## src/rtl/dmem_responder.sv

```systemverilog
// Wait-state data-memory responder for the multicycle core's MEM stage: IDLE -> WAIT -> RESP.
// Optional byte-enable stores are compiled in with `define DMEM_BYTE_EN_EN.
module dmem_responder #(
  parameter int DEPTH       = 32,
  parameter int WAIT_CYCLES = 2
) (
  input  logic        clk,
  input  logic        reset,
  input  logic        req,
  input  logic        we,
  input  logic [15:0] addr,
  input  logic [15:0] wdata,
`ifdef DMEM_BYTE_EN_EN
  input  logic [1:0]  be,
`endif
  output logic        ready,
  output logic [15:0] rdata,
  output logic        err
);
  localparam int DATA_W = 16;
  localparam int IDX_W  = (DEPTH > 1) ? $clog2(DEPTH) : 1;

  typedef enum logic [1:0] {IDLE, WAIT, RESP} state_t;

  state_t               state;
  logic [3:0]           cnt;
  logic                 we_p0;
  logic [15:0]          addr_p0;
  logic [DATA_W-1:0]    wdata_p0;
  logic [1:0]           be_p0;
  logic                 bad_p0;
  logic [IDX_W-1:0]     idx_p0;
  logic                 access;
  logic                 mem_we;

  logic [DATA_W-1:0] mem [DEPTH] = '{default: '0};

  assign bad_p0 = addr_p0[0] || ({1'b0, addr_p0[15:1]} >= 16'(DEPTH));
  assign idx_p0 = addr_p0[IDX_W:1];
  assign access = (state == WAIT) && (cnt == 4'd0);
  // reset on the access edge must suppress the write, so it gates the enable directly
  assign mem_we = access && !reset && !bad_p0 && we_p0;

  // request capture: transaction fields frozen at acceptance
  always_ff @(posedge clk) begin
    if (state == IDLE && req) begin
      we_p0    <= we;
      addr_p0  <= addr;
      wdata_p0 <= wdata;
`ifdef DMEM_BYTE_EN_EN
      be_p0    <= be;
`endif
    end
  end

`ifndef DMEM_BYTE_EN_EN
  assign be_p0 = 2'b11;
`endif

  // access stage: byte-lane RAM write
  always_ff @(posedge clk) begin
    if (mem_we) begin
      for (int b = 0; b < 2; b++) begin
        if (be_p0[b]) mem[idx_p0][8*b +: 8] <= wdata_p0[8*b +: 8];
      end
    end
  end

  // control FSM with registered response outputs
  always_ff @(posedge clk) begin
    if (reset) begin
      state <= IDLE;
      cnt   <= 4'd0;
      ready <= 1'b0;
      rdata <= '0;
      err   <= 1'b0;
    end else begin
      case (state)
        IDLE: begin
          ready <= 1'b0;
          if (req) begin
            cnt   <= 4'(WAIT_CYCLES);
            state <= WAIT;
          end
        end
        WAIT: begin
          if (cnt != 4'd0) begin
            cnt <= cnt - 4'd1;
          end else begin
            ready <= 1'b1;
            err   <= bad_p0;
            state <= RESP;
            if (bad_p0)      rdata <= '0;
            else if (!we_p0) rdata <= mem[idx_p0];
          end
        end
        RESP: begin
          ready <= 1'b0;
          state <= IDLE;
        end
        default: state <= IDLE;
      endcase
    end
  end

endmodule

```

## config.mk

```make
export PLATFORM = asap7
export DESIGN_NAME = dmem_responder
export DESIGN_NICKNAME = d
export VERILOG_FILES = /design/src/rtl/dmem_responder.sv
export SDC_FILE = /design/constraint.sdc
export NUM_CORES = 1
export LEC_CHECK = 0
export BUFFER_PORTS_ARGS = -buffer_cell BUFx4_ASAP7_75t_R
export CAP_MARGIN = 20
export CORE_MARGIN = 1.2
export CORE_UTILIZATION = 55
export CORNER = WC
export CTS_BUF_LIST = BUFx4_ASAP7_75t_R BUFx8_ASAP7_75t_R
export CTS_CLUSTER_SIZE = 24
export DETAILED_ROUTE_END_ITERATION = 16
export GPL_ROUTABILITY_DRIVEN = 0
export PLACE_DENSITY = 0.85
export SYNTH_ARGS = -nofsm -noshare
export SYNTH_HDL_FRONTEND = slang
export SYNTH_SLANG_ARGS = --single-unit
```

## constraint.sdc

```tcl
# times in ps, capacitances in fF
create_clock -name clk -period 533 [get_ports clk]
set_input_delay 79.95 -clock clk [delete_from_list [all_inputs] [get_ports clk]]
set_output_delay 79.95 -clock clk [all_outputs]
set_load 10 [all_outputs]
```

Word level (Yosys, flattened, before mapping) --
Memory sizes are Yosys's and may differ from the RTL's. A register that Yosys moved wholly into a read port is not among the register bits. Cells that the tools add are included.
Word-level totals: bits in latches 0, bits of input ports 36, bits in read-only memories 0, bits in registers 57, output and inout bits 18, logic and storage cells 50, memories kept 1, bits in writable memories 512
Operators by class: add/sub/neg operators 1, mux-type cells 13, multiply operators 0, shift operators 0, reduce and logical (&&, ||, !) cells 19, bitwise gates (word level) 1, magnitude comparators 1, equality and inequality tests 6, divide/modulo/power cells 0
Memories:
- mem | words 32, width 16, read ports 1, clocked after memory_dff 1, wr ports 1, line 36 | logic [DATA_W-1:0] mem [DEPTH] = '{default: '0};
Operator list (number):
- 16-bit two-way mux | 2
- 15-bit by 6-bit >= comparator with 1-bit output, second input constant | 1
- 4-bit two-way mux | 2
- 4-bit case mux with 2 select lines | 1
- 2-bit AND reduction | 3
- 3-bit AND reduction | 2
- 1-bit logical AND | 5
- 5-bit two-way mux | 1
- 4-bit zero test | 1
- 2-bit two-way mux | 2
- 2-bit by 1-bit inequality test with 1-bit output, second input constant | 2
- 2-bit inequality test, second input constant | 2
- 2-bit case mux with 2 select lines | 1
- 2-bit nonzero test | 2
- 4-bit nonzero test | 1
- 4-bit by 1-bit subtractor with 4-bit output, second input constant | 1
- 1-bit two-way mux | 3
- 2-bit by 1-bit == test with 1-bit output, second input constant | 1
- 2-bit == test, second input constant | 1
- 1-bit zero test | 2
- 2-bit zero test | 1
- 1-bit case mux with 2 select lines | 1
- 2-bit OR reduction | 1
- 1-bit logical OR | 1
- 1-bit inverter | 1

Longest topological paths before layout --
Gate-level depths: netlist of run 1.
depth after elaboration 7, depth in mapped cells 9, gate-level depth less buffers 6

Least setup slack after synthesis of run 1 --
Ideal clock, no wire load.
kind flip-flop to flip-flop, start register cnt[1], end memory mem[8][10], data required time 503.1 ps, stages on the path, launching flop included 9, setup slack -9.6 ps, arrival 512.7 ps, period minus slack after synthesis 542.6 ps, cell sequence DFFHQNx1 NAND3x2 OR5x1 OR4x1 BUFx3 OR3x1 BUFx3 AND2x2 AOI21x1
On the way: word-level cells in the longest chain between the ends 7
RTL lines:
- from (decl) | line 26 | logic [3:0] cnt;
- from (signal assigned) | line 82 | cnt <= 4'(WAIT_CYCLES);
- from (signal assigned) | line 88 | cnt <= cnt - 4'd1;
- 4-bit zero test | line 40 | assign access = (state == WAIT) && (cnt == 4'd0);
- 1-bit logical AND | line 40
- 1-bit logical AND (3 in a row) | line 42 | assign mem_we = access && !reset && !bad_p0 && we_p0;
- 1-bit two-way mux | line 62 | if (mem_we) begin
- 1-bit two-way mux (implied by the code) | line 64 | if (be_p0[b]) mem[idx_p0][8*b +: 8] <= wdata_p0[8*b +: 8];
- to (decl) | line 36
No other way between the ends.

Final worst setup path of run 1 --
start register cnt[2], end register rdata[6]
On the way: word-level cells in the longest chain between the ends 3
RTL lines:
- 4-bit nonzero test | line 87 | if (cnt != 4'd0) begin
- 1-bit inverter (no source line)
- 3-bit AND reduction (no source line)
- to (signal assigned) | line 94 | else if (!we_p0) rdata <= mem[idx_p0];
- to (decl) | line 17 | output logic [15:0] rdata,
No other way between the ends. A chain may end at the register's enable or synchronous reset.

==> impl_metrics.csv, run 1 <==
group,metric,value,unit
run_status,status,"finished, violations left",
run_status,violations,"setup timing",
power_and_ir_drop,finalPower,2.26,mW
cts,clock_latency,130,ps
worst_setup_path,cpPeakStageDelay,117,ps
synthesis,seq_area_frac_synth,41.8,%
global_route,grt_util_m3,25.0,%
global_route,overflow,0,
die,fp.dieH,29.4,µm
synthesis,yosys_warnings,1,
detailed_routing,first_iter_violations,551,
die,dieArea,864,µm²
detailed_routing,vias,26800,
detailed_routing,wl_per_cell,2.72,µm
timing,setup-violations-final,8,
die,core_area,720,µm²
synthesis,synth_cell_types,27,
global_route,grt_max_degree,60,
power_and_ir_drop,p_leak,6330,nW
cts,cts.sinks,574,
synthesis,synth_seq_cells,574,
power_and_ir_drop,seqPwrFrac,47.1,%
die,io-pin-count,54,
detailed_routing,drc,0,
detailed_routing,ant_nets,0,
hold_path,hp-class,"primary input to flop",
cells_and_area,antenna_cells,0,
cts,cts_tree,"built",
worst_setup_path,slowest_stage,"OR5x1",
timing,fmax,1.85,GHz
global_route,grt_pass1_vias,24700,
job,drv_cap,0,
synthesis,syn_avg_cell_area,0.135,µm²
cts,clkSlewWorstSetupHoldPaths,23,ps
detailed_routing,routed_wl,8990,µm
synthesis,synthCells,2976,
worst_setup_path,cp_data_required_time,638,ps
die,start_util,55.6,%
timing,maxSlewHeadroom,16.1,%
worst_setup_path,rrSetupSlack,-7,ps
timing,fin_crit_sh,101,%
power_and_ir_drop,p_per_area,5270,nW/µm²
place,io_buffers,53,
worst_setup_path,path_class,"flop to flop",
global_route,busiest_layer,"M2",
timing,tightest_slew,269,ps
die,die_width,29.4,µm
power_and_ir_drop,cellInternalPower,1.64,mW
power_and_ir_drop,p_sw,0.616,mW
cts,cts_buffer_depth,3,
place,post-place-ws,-13.4,ps
power_and_ir_drop,pwr-share-clk,37.6,%
global_route,grt_use_total,12.2,%
timing,slew_viol_final,0,
worst_setup_path,r2r_cells,7,
timing,min_period,540,ps
cells_and_area,drive_gt1_share,40.8,%
synthesis,syn_area,401,µm²
cts,htreeDepth,3,
die,fp-row-count,99,
power_and_ir_drop,ir_worst_vdd,0.00240,V
global_route,grt_util_m4,2.87,%
synthesis,synth_nets,3012,
cts,cts_root_buffer,"BUFx8",
cells_and_area,final_util,59.5,%
worst_setup_path,cp_max_fo,9,
worst_setup_path,critPathLaunchType,"flop",
timing,fin_ws,-6.88,ps
timing,rsz0062_at_grt,"yes",
detailed_routing,viasPerCell,8.11,
timing,timing.final.hold_violations,0,
cells_and_area,syn_to_final_growth,6.95,%
cells_and_area,final_nets,3046,
worst_setup_path,cp.arrival,645,ps
global_route,grt_pass1_wl,13500,µm
power_and_ir_drop,comb_power_share,15.3,%
hold_path,holdPathStages,3,
detailed_routing,first_pass_iters,4,
cts,numCtsBuffers,70,
timing,skew,10.8,ps
power_and_ir_drop,p_sw_share,27.3,%
place,dp_hpwl,5890,µm
global_route,use_m2,28.5,%
worst_setup_path,endpoint_kind,"flop",
worst_setup_path,cp_cell_sequence,"NAND3x2 -> BUFx2 -> OR4x1 -> OR5x1 -> NOR2x1 -> OA21x2 -> OR3x1",
## power by group through the flow
stage,clock (mW),combinational (mW),sequential [mW]
2_1_floorplan,0,0.303,1.06
3_3_place_gp,0,0.331,1.09
3_5_place_dp,0,0.334,1.10
4_1_cts,0.846,0.338,1.06
5_1_grt,0.882,0.356,1.06
6_report,0.849,0.346,1.06
## sequential cells by signal, indices dropped and copies added (netlist names), named ones only
register  count
rdata        16
cnt           4
err           1
state         2
addr_p0      16
we_p0         1
mem         512
wdata_p0     16
ready         1
## routing by layer
metal	part of all wire [%]	vias to the layer above	routed length, µm
M7	0	-	0
M6	0.10	0	9
M5	2.6	6	233
M4	14	221	1260
M3	49	1966	4450
M2	34	14600	3040
M1	-	9984	-
## cell families (layout without fill, tap and decap cells)
logic type	after synthesis	after routing	share of synthesized area (%)
buffers and inverters	409	485	6.79
flip-flops	574	574	41.8
AO/OA/AOI/OAI	948	948	26.6
AND/OR/NAND/NOR	1045	1050	24.8
## placed cells by master (no fill, tap or decap), types with 47 or more instances in the layout
cell,instances
AND2x2,560
DFFHQNx1,554
AOI21x1,513
AO21x1,183
INVx1,141
OA211x2,129
AND2x4,125
NAND2x1,116
BUFx8,87
BUFx4,77
BUFx2,77
OR3x1,74
AOI22x1,64
NOR2x1,63
AND3x1,60
BUFx3,47
## path summary, 6_finish.rpt
check / start / end
min: wdata[8] / wdata_p0[8]
min reg2reg: mem[22][2] / mem[22][2]
max: cnt[2] / rdata[6]
max reg2reg: cnt[2] / rdata[6]
## synthesized netlist by cell type (all sizes together)
cell type	n	area, µm²
AND2	685	66.9
DFFHQN	574	167
AOI21	513	59.8
BUF	266	20.9
AO21	183	16.0
INV	143	6.25
OA211	129	15.0
NAND2	116	10.1
OR3	90	8.05
NOR2	65	5.69
AOI22	64	9.33
AND3	61	5.34
OA21	35	3.57
OAI21	23	2.68
AND4	8	0.816
OR2	6	0.525
OR4	6	0.612
OR5	4	0.467
AND5	2	0.408
NAND3	2	0.452
OA33	1	0.146
## critical path, delay by kind of cell, from the launching register on
kind,cells,cell delay (ps)
buf+inv,1,41
compound gates,1,55
simple gates,5,318
flops,1,96
## through the flow
step | hold WS [ps] | cells | instance area (µm²) | setup TNS [ps]
6_report | 21.3 | 3305 | 428 | -23.2
5_1_grt | 10.9 | 3305 | 428 | -109
4_1_cts | 13.6 | 3289 | 426 | -7.30
3_5_place_dp | 96.1 | 3133 | 404 | -822
3_3_place_gp | 95.5 | 3133 | 404 | -310
2_1_floorplan | 92.7 | 2976 | 401 | 0
## final cells by class
cell class	instances	area (µm²)
Fill cell	3260	292
Multi-Input combinational cell	1998	207
Sequential cell	574	168
Timing Repair Buffer	223	21.6
Clock buffer	111	17.7
Tap cell	248	7.23
Inverter	143	6.31
Clock inverter	8	0.583
## timing repair
item / CTS / global route
hold endpoints to repair: 27 / 0
endpoints found under the setup margin: 254 / 171
gates resized for setup: 8 / 24
pin swaps: 7 / 7
setup buffers: 10 / 10
hold buffers: 27 / 0
cloned: 0 / 6
Power figures use the tool's default switching activity.
==> run 2: changes to the inputs <==
--- a/config.mk
+++ b/config.mk
@@ -14,7 +14,7 @@
 export CTS_CLUSTER_SIZE = 24
 export DETAILED_ROUTE_END_ITERATION = 16
 export GPL_ROUTABILITY_DRIVEN = 0
-export PLACE_DENSITY = 0.85
+export PLACE_DENSITY = 0.83
 export SYNTH_ARGS = -nofsm -noshare
 export SYNTH_HDL_FRONTEND = slang
 export SYNTH_SLANG_ARGS = --single-unit
==> constraint.sdc (replaced) <==
# times in ps, capacitances in fF
create_clock -name clk -period 540 [get_ports clk]
set_input_delay 81 -clock clk [delete_from_list [all_inputs] [get_ports clk]]
set_output_delay 81 -clock clk [all_outputs]
set_load 10 [all_outputs]
==> run 2 against run 1 <==
Net effect:
- the run still ends with setup timing unresolved
- register-to-register slack better by 3 ps
- combinational power grew 2%
- utilization fell by 0.057 points
- final cell count did not move
- largest power group unchanged
- non-clock buffer count fell by 3
- critical endpoint is now mem[23][15]
- design area about the same
- global-route usage grew 0.21 points
==> impl_metrics.csv, run 2 (synthesis results as in run 1) <==
group,metric,value,unit
worst_setup_path,endpoint_kind,"flop",
timing,maxSlewHeadroom,19.5,%
timing,slew_viol_final,0,
cts,numCtsBuffers,71,
cts,cts_root_buffer,"BUFx8",
cts,cts_tree,"built",
detailed_routing,wl_m3,4440,µm
power_and_ir_drop,pwr-share-clk,37.9,%
die,start_util,55.6,%
power_and_ir_drop,comb_power_share,15.8,%
cells_and_area,final_area,428,µm²
worst_setup_path,cp_num_buf_inv,2,
cts,cts.sinks,574,
job,drv_cap,0,
power_and_ir_drop,p_per_area,5250,nW/µm²
global_route,grt_use_total,12.4,%
global_route,overflow,0,
detailed_routing,first_iter_violations,573,
worst_setup_path,cp_cell_sequence,"NAND3x2 -> OR5x1 -> OR5x1 -> BUFx6f -> OR3x2 -> BUFx6f -> AND2x2 -> AOI21x1",
worst_setup_path,cp_max_fo,12,
cells_and_area,final_nets,3041,
power_and_ir_drop,ir_worst_vdd,0.00223,V
cts,cts_buffer_depth,3,
cells_and_area,layout_common_cells,"AND2x2 (561), DFFHQNx1 (554), AOI21x1 (513)",
detailed_routing,vias,26900,
power_and_ir_drop,seqPwrFrac,46.3,%
cells_and_area,regMostFlops,"mem",
cells_and_area,final_common_cell,"AND2x2",
timing,skew,9.35,ps
power_and_ir_drop,p_sw,0.616,mW
cells_and_area,largest_reg_flops,512,
hold_path,hp-class,"primary input to flop",
worst_setup_path,slowest_stage,"DFFHQNx1",
worst_setup_path,critPathLaunchType,"flop",
timing,timing.final.hold_violations,0,
timing,fin_crit_sh,101,%
cells_and_area,antenna_cells,0,
global_route,grt_pass1_vias,24600,
cts,clkSlewWorstSetupHoldPaths,22,ps
cts,htreeDepth,3,
place,io_buffers,53,
timing,setup-violations-final,5,
timing,timing.hold.ws,14.8,ps
die,dieArea,864,µm²
die,io-pin-count,54,
detailed_routing,routed_wl,9060,µm
detailed_routing,wl_per_cell,2.74,µm
power_and_ir_drop,cellInternalPower,1.62,mW
die,fp-row-count,99,
global_route,grt_pass1_wl,13600,µm
die,die_width,29.4,µm
worst_setup_path,cpPeakStageDelay,101,ps
detailed_routing,first_pass_iters,5,
power_and_ir_drop,p_leak,6320,nW
global_route,grt_max_degree,60,
timing,tightest_slew,258,ps
cts,clock_latency,129,ps
timing,min_period,544,ps
worst_setup_path,cp.arrival,641,ps
place,dpl_cell_area,404,µm²
timing,fmax,1.84,GHz
run_status,status,"finished, violations left",
detailed_routing,viasPerCell,8.15,
place,dp_hpwl,6050,µm
detailed_routing,ant_nets,0,
cells_and_area,drive_gt1_share,40.9,%
cells_and_area,syn_to_final_growth,6.85,%
timing,fin_ws,-4.09,ps
die,fp.dieH,29.4,µm
worst_setup_path,crit_family,"simple AND/OR/NAND/NOR gates",
run_status,violations,"setup timing",
power_and_ir_drop,p_sw_share,27.4,%
worst_setup_path,path_class,"flop to flop",
worst_setup_path,cp_data_required_time,637,ps
timing,rsz0062_at_grt,"yes",
detailed_routing,drc,0,
die,core_area,720,µm²
detailed_routing,routed-wl-m4,1280,µm
detailed_routing,wl_m2,3140,µm
run 2: cell count changes in the layout (fill, tap and decap cells not counted), moves of 4 or more:
cell    before  now
OR3x1       74   66
BUFx3       47   43
OR3x2       21   26
BUFx4       77   81
BUFx6f      32   22
BUFx5       11   17
run 2: cell type report:
cell class / count / area [µm²]
multi-input cells: 1995 / 207
repair buffers: 220 / 21.4
well taps: 248 / 7.23
clock inverters: 10 / 0.642
flip-flops and latches: 574 / 168
inverters: 143 / 6.31
fillers: 3300 / 292
clock buffers: 115 / 18.1
run 2: metal layers:
metal	global-route usage [%]	vias to the layer above	part of all wire, %
M7	0	-	0
M6	0	0	0.099
M5	2.19	4	2.2
M4	3.27	208	14
M3	25.4	1932	49
M2	29.3	14800	35
M1	-	9973	-
run 2: path summary, 6_finish.rpt:
| kind | from | slack (ps) | to | cells past startpoint |
|---|---|---|---|---|
| worst max-delay path | cnt[0] | -4 | mem[23][15] | 8 |
| worst min-delay path | reset | 15 | cnt[0] | 3 |
| worst max register to register | cnt[0] | -4 | mem[23][15] | 8 |
| worst min register to register | mem[2][9] | 96 | mem[2][9] | 2 |
run 2: timing repair:
item	CTS	global route
gates cloned	1	1
hold buffers	28	0
setup buffers	17	4
resized for setup	12	20
endpoints found under the hold margin	31	0
pin swaps	11	3
endpoints found under the setup margin	269	120
run 2: worst register-to-register path, stage delays in order, from the launching register on:
cell,delay (ps)
DFFHQNx1,101
NAND3x2,22
OR5x1,92
OR5x1,84
BUFx6f,40
OR3x2,74
BUFx6f,43
AND2x2,40
AOI21x1,18
run 2: stage by stage:
stage	std cells	TNS [ps]	util [%]	power, mW	setup WS (ps)
3_5_place_dp	3129	-108	56.0	1.42	-4.89
5_1_grt	3305	-158	59.4	2.29	-11.1
6_report	3305	-10.2	59.4	2.25	-4.09
2_1_floorplan	2976	0	-	1.35	11.1
3_3_place_gp	3129	-0.0138	56.0	1.42	-0.0138
4_1_cts	3300	-3.69	59.2	2.24	-1.63
run 2: power groups by stage:
| stage | combinational [mW] | clock [mW] | sequential (mW) |
|---|---|---|---|
| 3_3_place_gp | 0.343 | 0 | 1.07 |
| 3_5_place_dp | 0.345 | 0 | 1.07 |
| 6_report | 0.354 | 0.851 | 1.04 |
| 4_1_cts | 0.349 | 0.849 | 1.04 |
| 2_1_floorplan | 0.299 | 0 | 1.05 |
| 5_1_grt | 0.364 | 0.886 | 1.04 |
